File: src/rtl/oam_accuracy_ctrl.sv
// Accuracy-mode controller for the OAM L3 approximate multiplier.
// Enable changes happen only once the pipe is empty, followed by a settle window.
module oam_accuracy_ctrl #(
  parameter int MAX_INFLIGHT = 4,
  parameter int SETTLE_CYC   = 2,
  parameter int RESET_MODE   = 2
) (
  input  logic       clk,
  input  logic       rst_n,
  input  logic       mode_req_valid,
  input  logic [1:0] mode_req,
  output logic       mode_req_ready,
  input  logic       in_valid,
  output logic       in_ready,
  output logic       mul_in_valid,
  input  logic       mul_out_valid,
  output logic [1:0] acc_enable,
  output logic [1:0] mode_cur,
  output logic       busy,
  output logic       switch_done,
  output logic       err
);
  localparam int IW = $clog2(MAX_INFLIGHT + 1);
  localparam logic [IW-1:0] MAX_IF   = IW'(MAX_INFLIGHT);
  localparam logic [3:0]    SETTLE_V = 4'(SETTLE_CYC);
  localparam logic [1:0]    RST_MODE = 2'(RESET_MODE);

  typedef enum logic [1:0] {RUN, DRAIN, SWITCH, SETTLE} state_e;

  function automatic logic [1:0] mode_map(input logic [1:0] m);
    case (m)
      2'd0:    mode_map = 2'b00;
      2'd1:    mode_map = 2'b01;
      default: mode_map = 2'b11;
    endcase
  endfunction

  state_e        state_q, state_d;
  logic [1:0]    target_q, target_d;
  logic [1:0]    mode_q, mode_d;
  logic [1:0]    acc_q, acc_d;
  logic [IW-1:0] inflight_q, inflight_d;
  logic [3:0]    settle_q, settle_d;
  logic          done_q, done_d;
  logic          err_q, err_d;
  logic          req_acc;

  always_ff @(posedge clk or negedge rst_n) begin
    if (!rst_n) begin
      state_q    <= RUN;
      target_q   <= RST_MODE;
      mode_q     <= RST_MODE;
      acc_q      <= mode_map(RST_MODE);
      inflight_q <= '0;
      settle_q   <= '0;
      done_q     <= 1'b0;
      err_q      <= 1'b0;
    end else begin
      state_q    <= state_d;
      target_q   <= target_d;
      mode_q     <= mode_d;
      acc_q      <= acc_d;
      inflight_q <= inflight_d;
      settle_q   <= settle_d;
      done_q     <= done_d;
      err_q      <= err_d;
    end
  end

  assign req_acc = mode_req_valid && mode_req_ready;

  // Next-state logic
  always_comb begin
    state_d  = state_q;
    target_d = target_q;
    case (state_q)
      RUN: if (req_acc && mode_req != 2'd3 && mode_req != mode_q) begin
        target_d = mode_req;
        state_d  = DRAIN;
      end
      DRAIN:   if (inflight_q == '0) state_d = SWITCH;
      SWITCH:  state_d = SETTLE;
      SETTLE:  if (settle_q <= 4'd1) state_d = RUN;
      default: state_d = RUN;
    endcase
  end

  // Outputs decoded from state
  always_comb begin
    in_ready       = 1'b0;
    mode_req_ready = 1'b0;
    busy           = (state_q != RUN);
    if (state_q == RUN) begin
      in_ready       = (inflight_q < MAX_IF) || mul_out_valid;
      mode_req_ready = 1'b1;
    end
  end

  assign mul_in_valid = in_valid && in_ready;

  // Datapath: inflight tracking, enable load, settle timer, status flags
  always_comb begin
    inflight_d = inflight_q;
    err_d      = err_q;
    mode_d     = mode_q;
    acc_d      = acc_q;
    settle_d   = settle_q;
    done_d     = 1'b0;

    if (mul_out_valid && inflight_q == '0) err_d = 1'b1;
    if (mul_in_valid && !mul_out_valid)
      inflight_d = inflight_q + 1'b1;
    else if (!mul_in_valid && mul_out_valid && inflight_q != '0)
      inflight_d = inflight_q - 1'b1;

    case (state_q)
      RUN: if (req_acc) begin
        if (mode_req == 2'd3)         err_d  = 1'b1;
        else if (mode_req == mode_q)  done_d = 1'b1;
      end
      SWITCH: begin
        mode_d   = target_q;
        acc_d    = mode_map(target_q);
        settle_d = SETTLE_V;
      end
      SETTLE: begin
        if (settle_q != '0) settle_d = settle_q - 1'b1;
        if (settle_q <= 4'd1) done_d = 1'b1;
      end
      default: ;
    endcase
  end

  assign acc_enable  = acc_q;
  assign mode_cur    = mode_q;
  assign switch_done = done_q;
  assign err         = err_q;
endmodule
File: config.mk
export PLATFORM = ihp-sg13g2
export DESIGN_NAME = oam_accuracy_ctrl
export DESIGN_NICKNAME = d
export VERILOG_FILES = /design/src/rtl/oam_accuracy_ctrl.sv
export SDC_FILE = /design/constraint.sdc
export NUM_CORES = 1
export LEC_CHECK = 0
export ABC_CLOCK_PERIOD_IN_PS = 900
export BUFFER_PORTS_ARGS = -buffer_cell sg13g2_buf_4
export CAP_MARGIN = 10
export CORE_AREA = 20 20 83 86
export CTS_BUF_LIST = sg13g2_buf_16
export CTS_CLUSTER_DIAMETER = 80
export DETAILED_ROUTE_END_ITERATION = 8
export DIE_AREA = 0 0 103 106
export PLACE_DENSITY = 0.68
export SYNTH_ARGS = -nofsm -noshare
export SYNTH_HDL_FRONTEND = slang
export SYNTH_SLANG_ARGS = --single-unit
export TNS_END_PERCENT = 10
File: constraint.sdc
create_clock -name clk -period 0.9 [get_ports clk]
set_clock_uncertainty 0.05 [all_clocks]
set_input_delay 0.045 -clock clk [delete_from_list [all_inputs] [get_ports clk]]
set_output_delay 0.045 -clock clk [all_outputs]
set_load 0.05 [all_outputs]
== Yosys cells after proc, flatten, opt, wreduce, memory -nomap -nowiden ==
Cells that the tools add are included.
Widths: inputs -> output; s select.
Word-level totals
  input bits: 7
  output and inout port bits: 10
  word-level logic and storage cells: 67
  register bits after elaboration: 17
Cells by class
  mux-type cells: 20
  reductions and logical operators: 22
  equality and inequality tests: 12
  $lt $le $gt $ge: 2
  add/sub/neg operators: 3
Operators by type and width (number)
  $mux 1: 10
  $ne 2x2->1 const B: 5
  $logic_and 1x1->1: 8
  $pmux 2 s4: 1
  $pmux 4 s2: 1
  $eq 2x2->1 const B: 3
  $mux 2: 3
  $mux 3: 2
  $reduce_bool 2->1: 3
  $eq 2x1->1 const B: 2
  $le 4x1->1 const B: 1
  $logic_not 2->1: 2
  $mux 4: 1
  $pmux 2 s2: 1
  $reduce_and 2->1: 2
  $reduce_bool 4->1: 1
  $sub 4x1->4 const B: 1
  $add 3x1->3 const B: 1
  $logic_not 3->1: 1
  $lt 3x3->1 const B: 1
  $reduce_and 3->1: 1
  $reduce_bool 3->1: 1
  $sub 3x1->3 const B: 1
  $eq 2x2->1: 1
  4 further kinds: 5

== Logic depth before layout (Yosys ltp) ==
Gate-level depths: netlist (run 1).
  depth after elaboration: 9
  gate-level depth with buffers: 6
  mapped depth without buffers: 5

== Least setup slack after synthesis (run 1) ==
No wires, ideal clock.
  path type: reg-to-output
  start: reg state_q[0]
  end: out mul_in_valid
  path slack: -319 ps
  buffers on the path: 1
  required time: 805 ps
  stages on the path, launching flop included: 5
  data arrival time: 1124 ps
  cell sequence: dfrbpq_1 > or2_1 > buf_8 > a21oi_1 > and2_1
On the way
  longest elaborated chain between the ends: 3
RTL lines
  from (decl): RTL line 38  | state_e state_q, state_d;
  from (signal assigned): RTL line 59  | state_q <= state_d;
  $logic_not 2->1: RTL line 93  | if (state_q == RUN) begin
  $mux 1: RTL line 93
  net in_ready: RTL line 14  | output logic in_ready,
  $logic_and 1x1->1: RTL line 99  | assign mul_in_valid = in_valid && in_ready;
  to (decl): RTL line 15  | output logic mul_in_valid,
The timed path passes the listed nets, and every way through them passes these cells.

== Worst setup path in the final report (run 1) ==
  start: reg state_q[1]
  end: reg state_q[0]
On the way
  longest elaborated chain between the ends: 7
  elaborated cells between the ends (all ways): 13
  classes of those cells: 6 x eq/ne; 2 x mux; 5 x reduce/logical
RTL lines
  $logic_not 2->1: RTL line 76, 93
  $mux 1: RTL line 93
  $logic_and 1x1->1: RTL line 70  | assign req_acc = mode_req_valid && mode_req_ready;
  $logic_and 1x1->1 (2 in a row): RTL line 77  | RUN: if (req_acc && mode_req != 2'd3 && mode_req != mode_q) begin
  $ne 2x2->1 (no line)
  $reduce_and 3->1 (no line)
Parallel ways exist; a longest one is shown, timed or not.
A chain may end at the register's enable or synchronous reset.

==> results of run 1 <==
[metal layers]
layer	vias to the layer above	track usage, %
Metal5	-	0
Metal2	348	12.4
Metal3	10	6.16
Metal4	0	0
Metal1	433	-
[state kept, by name, summed over array words and instances (netlist names)]
register	cells
target_q	2
settle_q	4
switch_done	1
err	1
mode_cur	2
inflight_q	3
acc_enable	1
state_q	2
[Yosys cell counts (3+ instances only)]
cell and number:
a21oi_1 9, dfrbpq_1 16, nand2_1 6, nor3_1 6, o21ai_1 11, and2_1 3, nor2b_1 3, inv_1 10
nand3_1 3, nand2b_1 4, mux2_1 4, nand4_1 4
[report_power, final]
| group | switching, W | total [W] | internal [W] |
|---|---|---|---|
| sequential | 0.000101 | 0.00140 | 0.00130 |
| combinational | 0.000751 | 0.00133 | 0.000580 |
| clock | 0.000254 | 0.00107 | 0.000813 |
[placed cells by master (no fill, tap or decap), drive strengths merged, types with 2 or more instances in the layout]
| cell type | netlist | layout |
|---|---|---|
| a21oi | 9 | 9 |
| a22oi | 2 | 2 |
| and2 | 4 | 4 |
| buf | 3 | 41 |
| dfrbpq | 16 | 16 |
| inv | 11 | 13 |
| mux2 | 4 | 4 |
| nand2 | 6 | 6 |
| nand2b | 4 | 4 |
| nand3 | 3 | 3 |
| nand3b | 2 | 2 |
| nand4 | 4 | 4 |
| nor2 | 2 | 2 |
| nor2b | 3 | 3 |
| nor3 | 6 | 6 |
| nor4 | 2 | 2 |
| o21ai | 11 | 11 |
| or2 | 2 | 2 |
[area by class of cell]
| type | instances | area, um^2 |
|---|---|---|
| clock buffer | 5 | 227 |
| clock inverter | 2 | 10.9 |
| fill | 200 | 1550 |
| inverter | 11 | 72.6 |
| multi-input combinational | 67 | 715 |
| sequential | 16 | 787 |
| timing repair buffer | 36 | 406 |
[how the worst max path moves through the flow]
stage	from	to	slack, ps	depth (start not counted)
floorplan	state_q[0]$_DFFE_PN0P_	target_q[1]$_DFFE_PN1P_	-80	6
global placement	state_q[1]$_DFFE_PN0P_	state_q[0]$_DFFE_PN0P_	-10	6
detailed placement	state_q[1]$_DFFE_PN0P_	state_q[0]$_DFFE_PN0P_	-40	6
CTS	state_q[0]$_DFFE_PN0P_	state_q[0]$_DFFE_PN0P_	-50	7
global route	state_q[1]$_DFFE_PN0P_	state_q[0]$_DFFE_PN0P_	-130	7
finish	state_q[1]$_DFFE_PN0P_	state_q[0]$_DFFE_PN0P_	-50	7
[through the flow]
step / worst slack, ps / TNS (ps) / utilization, %
6_report: -52.2 / -157 / 58.8
5_1_grt: -128 / -653 / 58.8
4_1_cts: -55.0 / -201 / 57.9
3_5_place_dp: -41.5 / -158 / 50.3
3_3_place_gp: -11.5 / -27.3 / 50.3
2_1_floorplan: -79.4 / -256 / -
[cells by family after synthesis]
group | share of synthesized area [%]
AOI/OAI and AO/OA | 14.7
DFF | 50.1
xor gates and xnor gates | 0.928
buffers and inverters | 7.19
muxes | 4.64
and+or+nand+nor | 22.4
[timing repair]
action,4_1_cts,5_1_grt
endpoints found under the setup margin,10,14
pin swaps,5,4
gates cloned,0,0
hold buffers,0,0
resized for setup,5,5
setup buffers,2,0
==> out/metrics.yaml, run 1 <==
status: "complete, but fails checks"
violations: "setup timing"
reg2reg_from: "state_q[1]$_DFFE_PN0P_"
drv_fanout: 0
dieArea_um2: 10900
design_area_um2: 2220
hold_viol: 0
syn_avg_cell_area_um2: 16.1
grt_first_pass_wirelength_um: 5180
slowest_stage: "dfrbpq_1"
start_kind: "flip-flop"
power_density_nw_per_um2: 1710
avgRoutedWirePerCell_um: 22.0
finalNonFillerCells: 137
cp_max_fo: 6
slowest_delay_ps: 170
slew_viol_final: 0
final_antenna_net_count: 0
clock-sinks: 16
ys_top_cells_by_area: "dfrbpq_1, o21ai_1, a21oi_1"
vias: 791
drv_cap: 0
yosys_register_bits: 16
drive_gt1_share_pct: 27.0
arrival_ps: 910
dr.pass1.iters: 4
final_nets: 144
dieWidth_um: 103
cts_htree_levels: 2
place.gp.congestion: 0.476
post-place-cells: 128
diodes: 0
cp.buffers_inverters: 3
rsz0062_at_grt: "true"
yosysWarningCount: 1
synthDistinctLibCells: 25
clock_latency_ps: 130
vias_per_cell: 5.77
dp_hpwl_um: 2300
drc: 0
ios: 17
holdWs_ps: 53.8
worstPathRequired_ps: 850
finalCritPeriodShare_pct: 106
numCtsBuffers: 5
synth_area_um2: 1560
yosysTopAreaCellShare_pct: 50.1
critical_path_class: "reg -> reg"
dr_wl_metal3_um: 1190
initial_core_util_pct: 41.4
wl_metal4_um: 25
synth_nets: 104
port_buffers: 16
clkSlewWorstSetupHoldPaths_ps: 20
groute.usage.overall_pct: 4.39
synth_cells: 97
max_slew_margin_pct: 91.8
maxUsedRoutingLayer: "Metal4"
worst_hold_path_type: "in -> async"
leakage_nw: 115
routed_wl_um: 3020
fin_crit_ps: 952
r2r_slack_ps: -50
die_h_um: 106
synth_ff_type: "dfrbpq_1"
crit_family: "simple AND/OR/NAND/NOR gates"
cts_tree: "done"
cp-end-kind: "flip-flop"
finalPower_w: 0.00380
r2r_end: "state_q[0]$_DFFE_PN0P_"
grt_max_degree: 9
row_count: 16
cts_buffer_depth: 2
placed_cell_area_um2: 1900
crit_chain: "or2_2 -> buf_8 -> inv_8 -> and2_2 -> o21ai_1 -> buf_1 -> a22oi_1"
vdd_drop_max_uv: 9610
setup_viol_count_final: 5
reg2reg_depth: 7
metal2Wirelength_um: 1800
worstMarginPinSlew_ps: 206
synth.largest_area_cell: "dfrbpq_1"
antenna_found_initial: 0
core_um2: 3770
clockRootBuffer: "buf_16"
fmax_ghz: 1.05
areaGrowthSynthToFinish_pct: 41.9
grt_pass1_vias: 840
taps: 0
drt_iter0_drc: 32
seq_area_frac_synth_pct: 50.1
setup_slack_ps: -52.2
grt.overflow.total: 0
(Power assumes the default switching activity.)
==> inputs of run 2 (changes only) <==
--- a/config.mk
+++ b/config.mk
@@ -14,6 +14,7 @@
 export DETAILED_ROUTE_END_ITERATION = 8
 export DIE_AREA = 0 0 103 106
 export PLACE_DENSITY = 0.68
+export REMOVE_ABC_BUFFERS = 1
 export SYNTH_ARGS = -nofsm -noshare
 export SYNTH_HDL_FRONTEND = slang
 export SYNTH_SLANG_ARGS = --single-unit
==> out/metrics.yaml, run 2 (synthesized netlist as in run 1, its figures left out) <==
power_frac_comb_pct: 35.6
port_buffers: 16
drv_cap: 0
cp_max_fo: 4
top_regs: "settle_q: 4 flops, inflight_q: 3 flops"
arrival_ps: 960
grt.busiest_layer: "Metal2"
numCtsBuffers: 5
taps: 0
use_metal3_pct: 5.92
clockRootBuffer: "buf_16"
worstMarginPinSlew_ps: 245
final_antenna_net_count: 0
internal_power_w: 0.00271
clkPwrFrac_pct: 27.6
grt_max_degree: 9
areaGrowthSynthToFinish_pct: 41.4
groute.usage.overall_pct: 4.00
final_cell_mix: "dfrbpq_1, buf_4, buf_1, o21ai_1, inv_1"
cts_buffer_depth: 2
routed_wl_um: 2790
r2r_slack_ps: -100
power_density_nw_per_um2: 1710
reg2reg_from: "state_q[0]$_DFFE_PN0P_"
vias: 781
rsz0062_at_grt: "true"
start_kind: "flip-flop"
vias_per_cell: 5.74
clkSlewWorstSetupHoldPaths_ps: 20
dieWidth_um: 103
die_h_um: 106
cts_htree_levels: 2
ios: 17
drv_fanout: 0
clock_latency_ps: 130
grt_first_pass_wirelength_um: 4800
diodes: 0
placed_cell_area_um2: 1890
violations: "setup timing"
grt_util_metal2_pct: 10.6
place.gp.congestion: 0.526
post-place-ws_ps: -77.0
switchingPower_w: 0.00106
dieArea_um2: 10900
max_slew_margin_pct: 90.2
fmax_ghz: 1.00
final_nets: 145
antenna_found_initial: 0
dp_hpwl_um: 2220
drc: 0
drt_iter0_drc: 30
cp-end-kind: "flip-flop"
top_register: "settle_q"
avgRoutedWirePerCell_um: 20.5
worstPathRequired_ps: 860
core_um2: 3770
initial_core_util_pct: 41.4
holdBufCountCts: 0
hold_viol: 0
design_area_um2: 2210
slowest_delay_ps: 170
crit_chain: "or2_2 -> buf_8 -> inv_8 -> and2_2 -> o21ai_1 -> mux2_1"
use_metal4_pct: 0.184
setup_slack_ps: -97.8
seq_power_share_pct: 36.8
setup_viol_count_final: 9
critical_path_class: "reg -> reg"
p_sw_share_pct: 28.1
worst_hold_path_type: "in -> async"
fin_crit_ps: 998
finalCritPeriodShare_pct: 111
row_count: 16
grt_pass1_vias: 828
grt.overflow.total: 0
drive_gt1_share_pct: 25.0
vdd_drop_max_uv: 9710
slew_viol_final: 0
reg2reg_depth: 6
r2r_end: "target_q[1]$_DFFE_PN1P_"
dr.pass1.iters: 4
slowest_stage: "dfrbpq_1"
leakage_nw: 115
cts_tree: "done"
clock-sinks: 16
status: "complete, but fails checks"
largest_register_ff_count: 4
[run 2: changes by cell type in the layout (fill, tap and decap cells not counted), sizes merged]
cell	previous run	this run
inv	13	11
buf	41	42
[run 2: area by class of cell]
cell class | count | area [um^2]
Fill cell | 203 | 1560
Sequential cell | 16 | 784
Multi-Input combinational cell | 67 | 689
Timing Repair Buffer | 37 | 439
Clock buffer | 5 | 227
Inverter | 11 | 72.6
[run 2: how the worst max path moves through the flow]
stage,endpoint,cells after the start,slack (ps),startpoint
global placement,inflight_q[0]$_DFFE_PN0P_,5,-50,state_q[0]$_DFFE_PN0P_
floorplan,mul_in_valid,3,-530,state_q[1]$_DFFE_PN0P_
CTS,target_q[1]$_DFFE_PN1P_,6,-90,state_q[1]$_DFFE_PN0P_
finish,target_q[1]$_DFFE_PN1P_,6,-100,state_q[0]$_DFFE_PN0P_
detailed placement,inflight_q[0]$_DFFE_PN0P_,5,-80,state_q[0]$_DFFE_PN0P_
global route,target_q[1]$_DFFE_PN1P_,6,-150,state_q[0]$_DFFE_PN0P_
[run 2: what timing repair did]
item,CTS,global route
endpoints found under the setup margin,9,12
resized for setup,8,3
pin swaps,6,3
setup buffers,3,2
[run 2: metrics by stage]
stage | total power, W | setup TNS, ps | utilization (%) | hold slack, ps | std cells
6_report | 0.00378 | -427 | 58.6 | 39.3 | 136
4_1_cts | 0.00377 | -336 | 58.0 | 34.6 | 134
3_5_place_dp | 0.00263 | -230 | 50.1 | 171 | 126
5_1_grt | 0.00398 | -1050 | 58.6 | 35.4 | 136
2_1_floorplan | 0.00216 | -2580 | - | 92.0 | 94
3_3_place_gp | 0.00260 | -163 | 50.1 | 170 | 126
[run 2: critical path, delay by kind of cell (launching register included)]
| kind | cells | cell delay (ps) |
|---|---|---|
| multiplexers | 1 | 160 |
| flip-flops | 1 | 170 |
| AO/OA/AOI/OAI | 1 | 130 |
| AND/OR/NAND/NOR | 2 | 250 |
| buffers and inverters | 2 | 110 |
[run 2: layer usage]
layer	up-vias	wire [um]	share of wire, %
Metal1	435	-	-
Metal2	336	1590	57
Metal3	10	1130	41
Metal4	0	60	2.2
Metal5	-	0	0
[run 2: power groups by stage]
stage                     sequential [W]  clock, W  combinational, W
after floorplan                  0.00148         0          0.000674
after global placement           0.00139         0           0.00121
after detailed placement         0.00140         0           0.00124
after CTS                        0.00139   0.00105           0.00133
after global routing             0.00141   0.00108           0.00148
final                            0.00139   0.00104           0.00134
==> inputs of run 3 (changes only) <==
--- a/config.mk
+++ b/config.mk
@@ -5,6 +5,7 @@
 export SDC_FILE = /design/constraint.sdc
 export NUM_CORES = 1
 export LEC_CHECK = 0
+export ABC_AREA = 1
 export ABC_CLOCK_PERIOD_IN_PS = 900
 export BUFFER_PORTS_ARGS = -buffer_cell sg13g2_buf_4
 export CAP_MARGIN = 10
@@ -13,7 +14,7 @@
 export CTS_CLUSTER_DIAMETER = 80
 export DETAILED_ROUTE_END_ITERATION = 8
 export DIE_AREA = 0 0 103 106
-export PLACE_DENSITY = 0.68
+export PLACE_DENSITY = 0.65
 export REMOVE_ABC_BUFFERS = 1
 export SYNTH_ARGS = -nofsm -noshare
 export SYNTH_HDL_FRONTEND = slang
==> out/metrics.yaml, run 3 <==
row_count: 16
final_antenna_net_count: 0
synth_ff_type: "dfrbpq_1"
largest_register_ff_count: 4
routed_wl_um: 2660
core_um2: 3770
internal_power_w: 0.00265
crit_chain: "nor2_2 -> nand4_1 -> buf_2 -> nand2_2 -> nand3_1 -> nand2_1 -> nor2b_1 -> nor2b_1"
top_register: "settle_q"
final_core_util_pct: 55.5
cp-end-kind: "flip-flop"
top_regs: "settle_q: 4 flops, inflight_q: 3 flops"
clockRootBuffer: "buf_16"
dp_hpwl_um: 2160
drv_fanout: 0
crit_top_cell: "nor2b_1"
critical_path_class: "reg -> reg"
dr.pass1.iters: 4
synth_common_cells: "dfrbpq_1, nand2_1, inv_1"
cts_buffer_depth: 2
synth.largest_area_cell: "dfrbpq_1"
ios: 17
vdd_drop_max_uv: 17900
drc: 0
clock_latency_ps: 130
cp.buffers_inverters: 1
fin_crit_ps: 960
worstPathRequired_ps: 860
max_slew_margin_pct: 92.9
holdBufCountCts: 0
synth_cells: 98
taps: 0
start_kind: "flip-flop"
grt.overflow.total: 0
final_nets: 149
hold_viol: 0
drive_gt1_share_pct: 22.1
grt_max_degree: 9
groute.usage.overall_pct: 3.86
yosysWarningCount: 1
clock-sinks: 16
fillerInstances: 214
seq_area_frac_synth_pct: 52.9
finalNonFillerCells: 140
slew_viol_final: 0
areaGrowthSynthToFinish_pct: 41.4
setup_slack_ps: -60.0
final_common_cell: "buf_1"
grt_first_pass_wirelength_um: 4280
worstMarginPinSlew_ps: 177
grt_pass1_vias: 715
design_area_um2: 2090
switchingPower_w: 0.00113
synth_area_um2: 1480
initial_core_util_pct: 39.2
yosysTopAreaCellShare_pct: 52.9
finalPower_w: 0.00378
ys_top_cells_by_area: "dfrbpq_1, nand2_1, o21ai_1"
fmax_ghz: 1.04
dr_wl_metal3_um: 1160
p_sw_share_pct: 29.9
seq_power_share_pct: 37.3
avgRoutedWirePerCell_um: 19.0
cp_max_fo: 5
antenna_found_initial: 0
final_cell_mix: "buf_1, buf_4, inv_1, dfrbpq_1, nand2_1"
place.gp.congestion: 0.530
synthDistinctLibCells: 20
drt_iter0_drc: 17
crit_family: "simple AND/OR/NAND/NOR gates"
syn_avg_cell_area_um2: 15.1
rsz0062_at_grt: "true"
dieWidth_um: 103
dieArea_um2: 10900
power_frac_comb_pct: 35.1
slowest_stage: "dfrbpq_2"
clkPwrFrac_pct: 27.6
post-place-cells: 132
metal2Wirelength_um: 1450
vias: 710
violations: "setup timing"
setup_viol_count_final: 4
slowest_delay_ps: 180
port_buffers: 16
clkSlewWorstSetupHoldPaths_ps: 20
vias_per_cell: 5.07
die_h_um: 106
power_density_nw_per_um2: 1810
finalCritPeriodShare_pct: 107
cts_htree_levels: 2
cts_tree: "done"
numCtsBuffers: 5
status: "complete, but fails checks"
wl_metal4_um: 44
drv_cap: 0
leakage_nw: 121
worst_hold_path_type: "in -> reg"
placed_cell_area_um2: 1830
diodes: 0
arrival_ps: 920
yosys_register_bits: 16
-- run 3: changes by cell type in the layout (fill, tap and decap cells not counted), moves of 3 or more --
cell / delta
and2_1: -3
buf_1: +5
nor3_1: -5
mux2_1: -4
a21oi_1: -3
nand3_1: +5
nand2_1: +9
buf_8: -3
inv_1: +5
nor2_1: +7
-- run 3: worst register-to-register path: cells and delay by family (launching register included) --
family        cells  stage delay (ps)
flops             1              180
simple gates      7              480
buf+inv           1              120
-- run 3: worst paths after layout --
kind / start / endpoint / slack [ps] / cells past startpoint
max in group asynchronous: rst_n / inflight_q[1]$_DFFE_PN0P_ / 510 / 2
min in group asynchronous: rst_n / mode_cur[1]$_DFFE_PN1P_ / 80 / 1
setup reg to reg: state_q[0]$_DFFE_PN0P_ / inflight_q[2]$_DFFE_PN0P_ / -60 / 8
hold reg to reg: target_q[0]$_DFFE_PN0P_ / acc_enable[0]$_DFFE_PN1P_ / 220 / 1
setup / recovery: state_q[0]$_DFFE_PN0P_ / inflight_q[2]$_DFFE_PN0P_ / -60 / 8
hold / removal: mode_req[1] / target_q[1]$_DFFE_PN1P_ / 40 / 2
-- run 3: kinds of logic (layout without fill, tap and decap cells) --
group / count (synthesis) / in the layout / share of synthesized area, %
AOI/OAI and AO/OA: 18 / 18 / 11.6
xor gates and xnor gates: 3 / 3 / 2.94
buffers and inverters: 17 / 59 / 7.60
DFF: 16 / 16 / 52.9
and+or+nand+nor: 44 / 44 / 24.9
-- run 3: layer usage --
layer	up-vias	share of wire (%)	track usage [%]
Metal5	-	0	0
Metal4	0	1.7	0
Metal3	8	44	5.96
Metal2	288	55	10.1
Metal1	414	-	-
-- run 3: area by class of cell --
cell class              instances  area (um^2)  share of cell area (%)
repair buffers                 39          405                    19.3
multi-input cells              65          595                    28.4
flip-flops and latches         16          786                    37.5
inverters                      15         81.6                    3.90
clock buffers                   5          227                    10.8
-- run 3: stage by stage --
step | worst slack, ps | setup TNS, ps | hold slack [ps]
floorplan | -452 | -1910 | 76.5
global placement | -4.75 | -6.74 | 170
detailed placement | -78.1 | -232 | 175
CTS | -69.4 | -203 | 35.0
global route | -167 | -911 | 45.4
finish | -60.0 | -95.8 | 38.2
-- run 3: power groups by stage --
stage	clock network [W]	logic (W)	registers [W]
2_1_floorplan	0	0.000737	0.00147
3_5_place_dp	0	0.00131	0.00142
6_report	0.00105	0.00133	0.00141
4_1_cts	0.00106	0.00132	0.00141
5_1_grt	0.00109	0.00147	0.00143
3_3_place_gp	0	0.00129	0.00141
-- run 3: repair_timing --
action,4_1_cts,5_1_grt
setup buffers,1,2
setup endpoints to repair,8,15
resized for setup,2,3
pin swaps,3,4
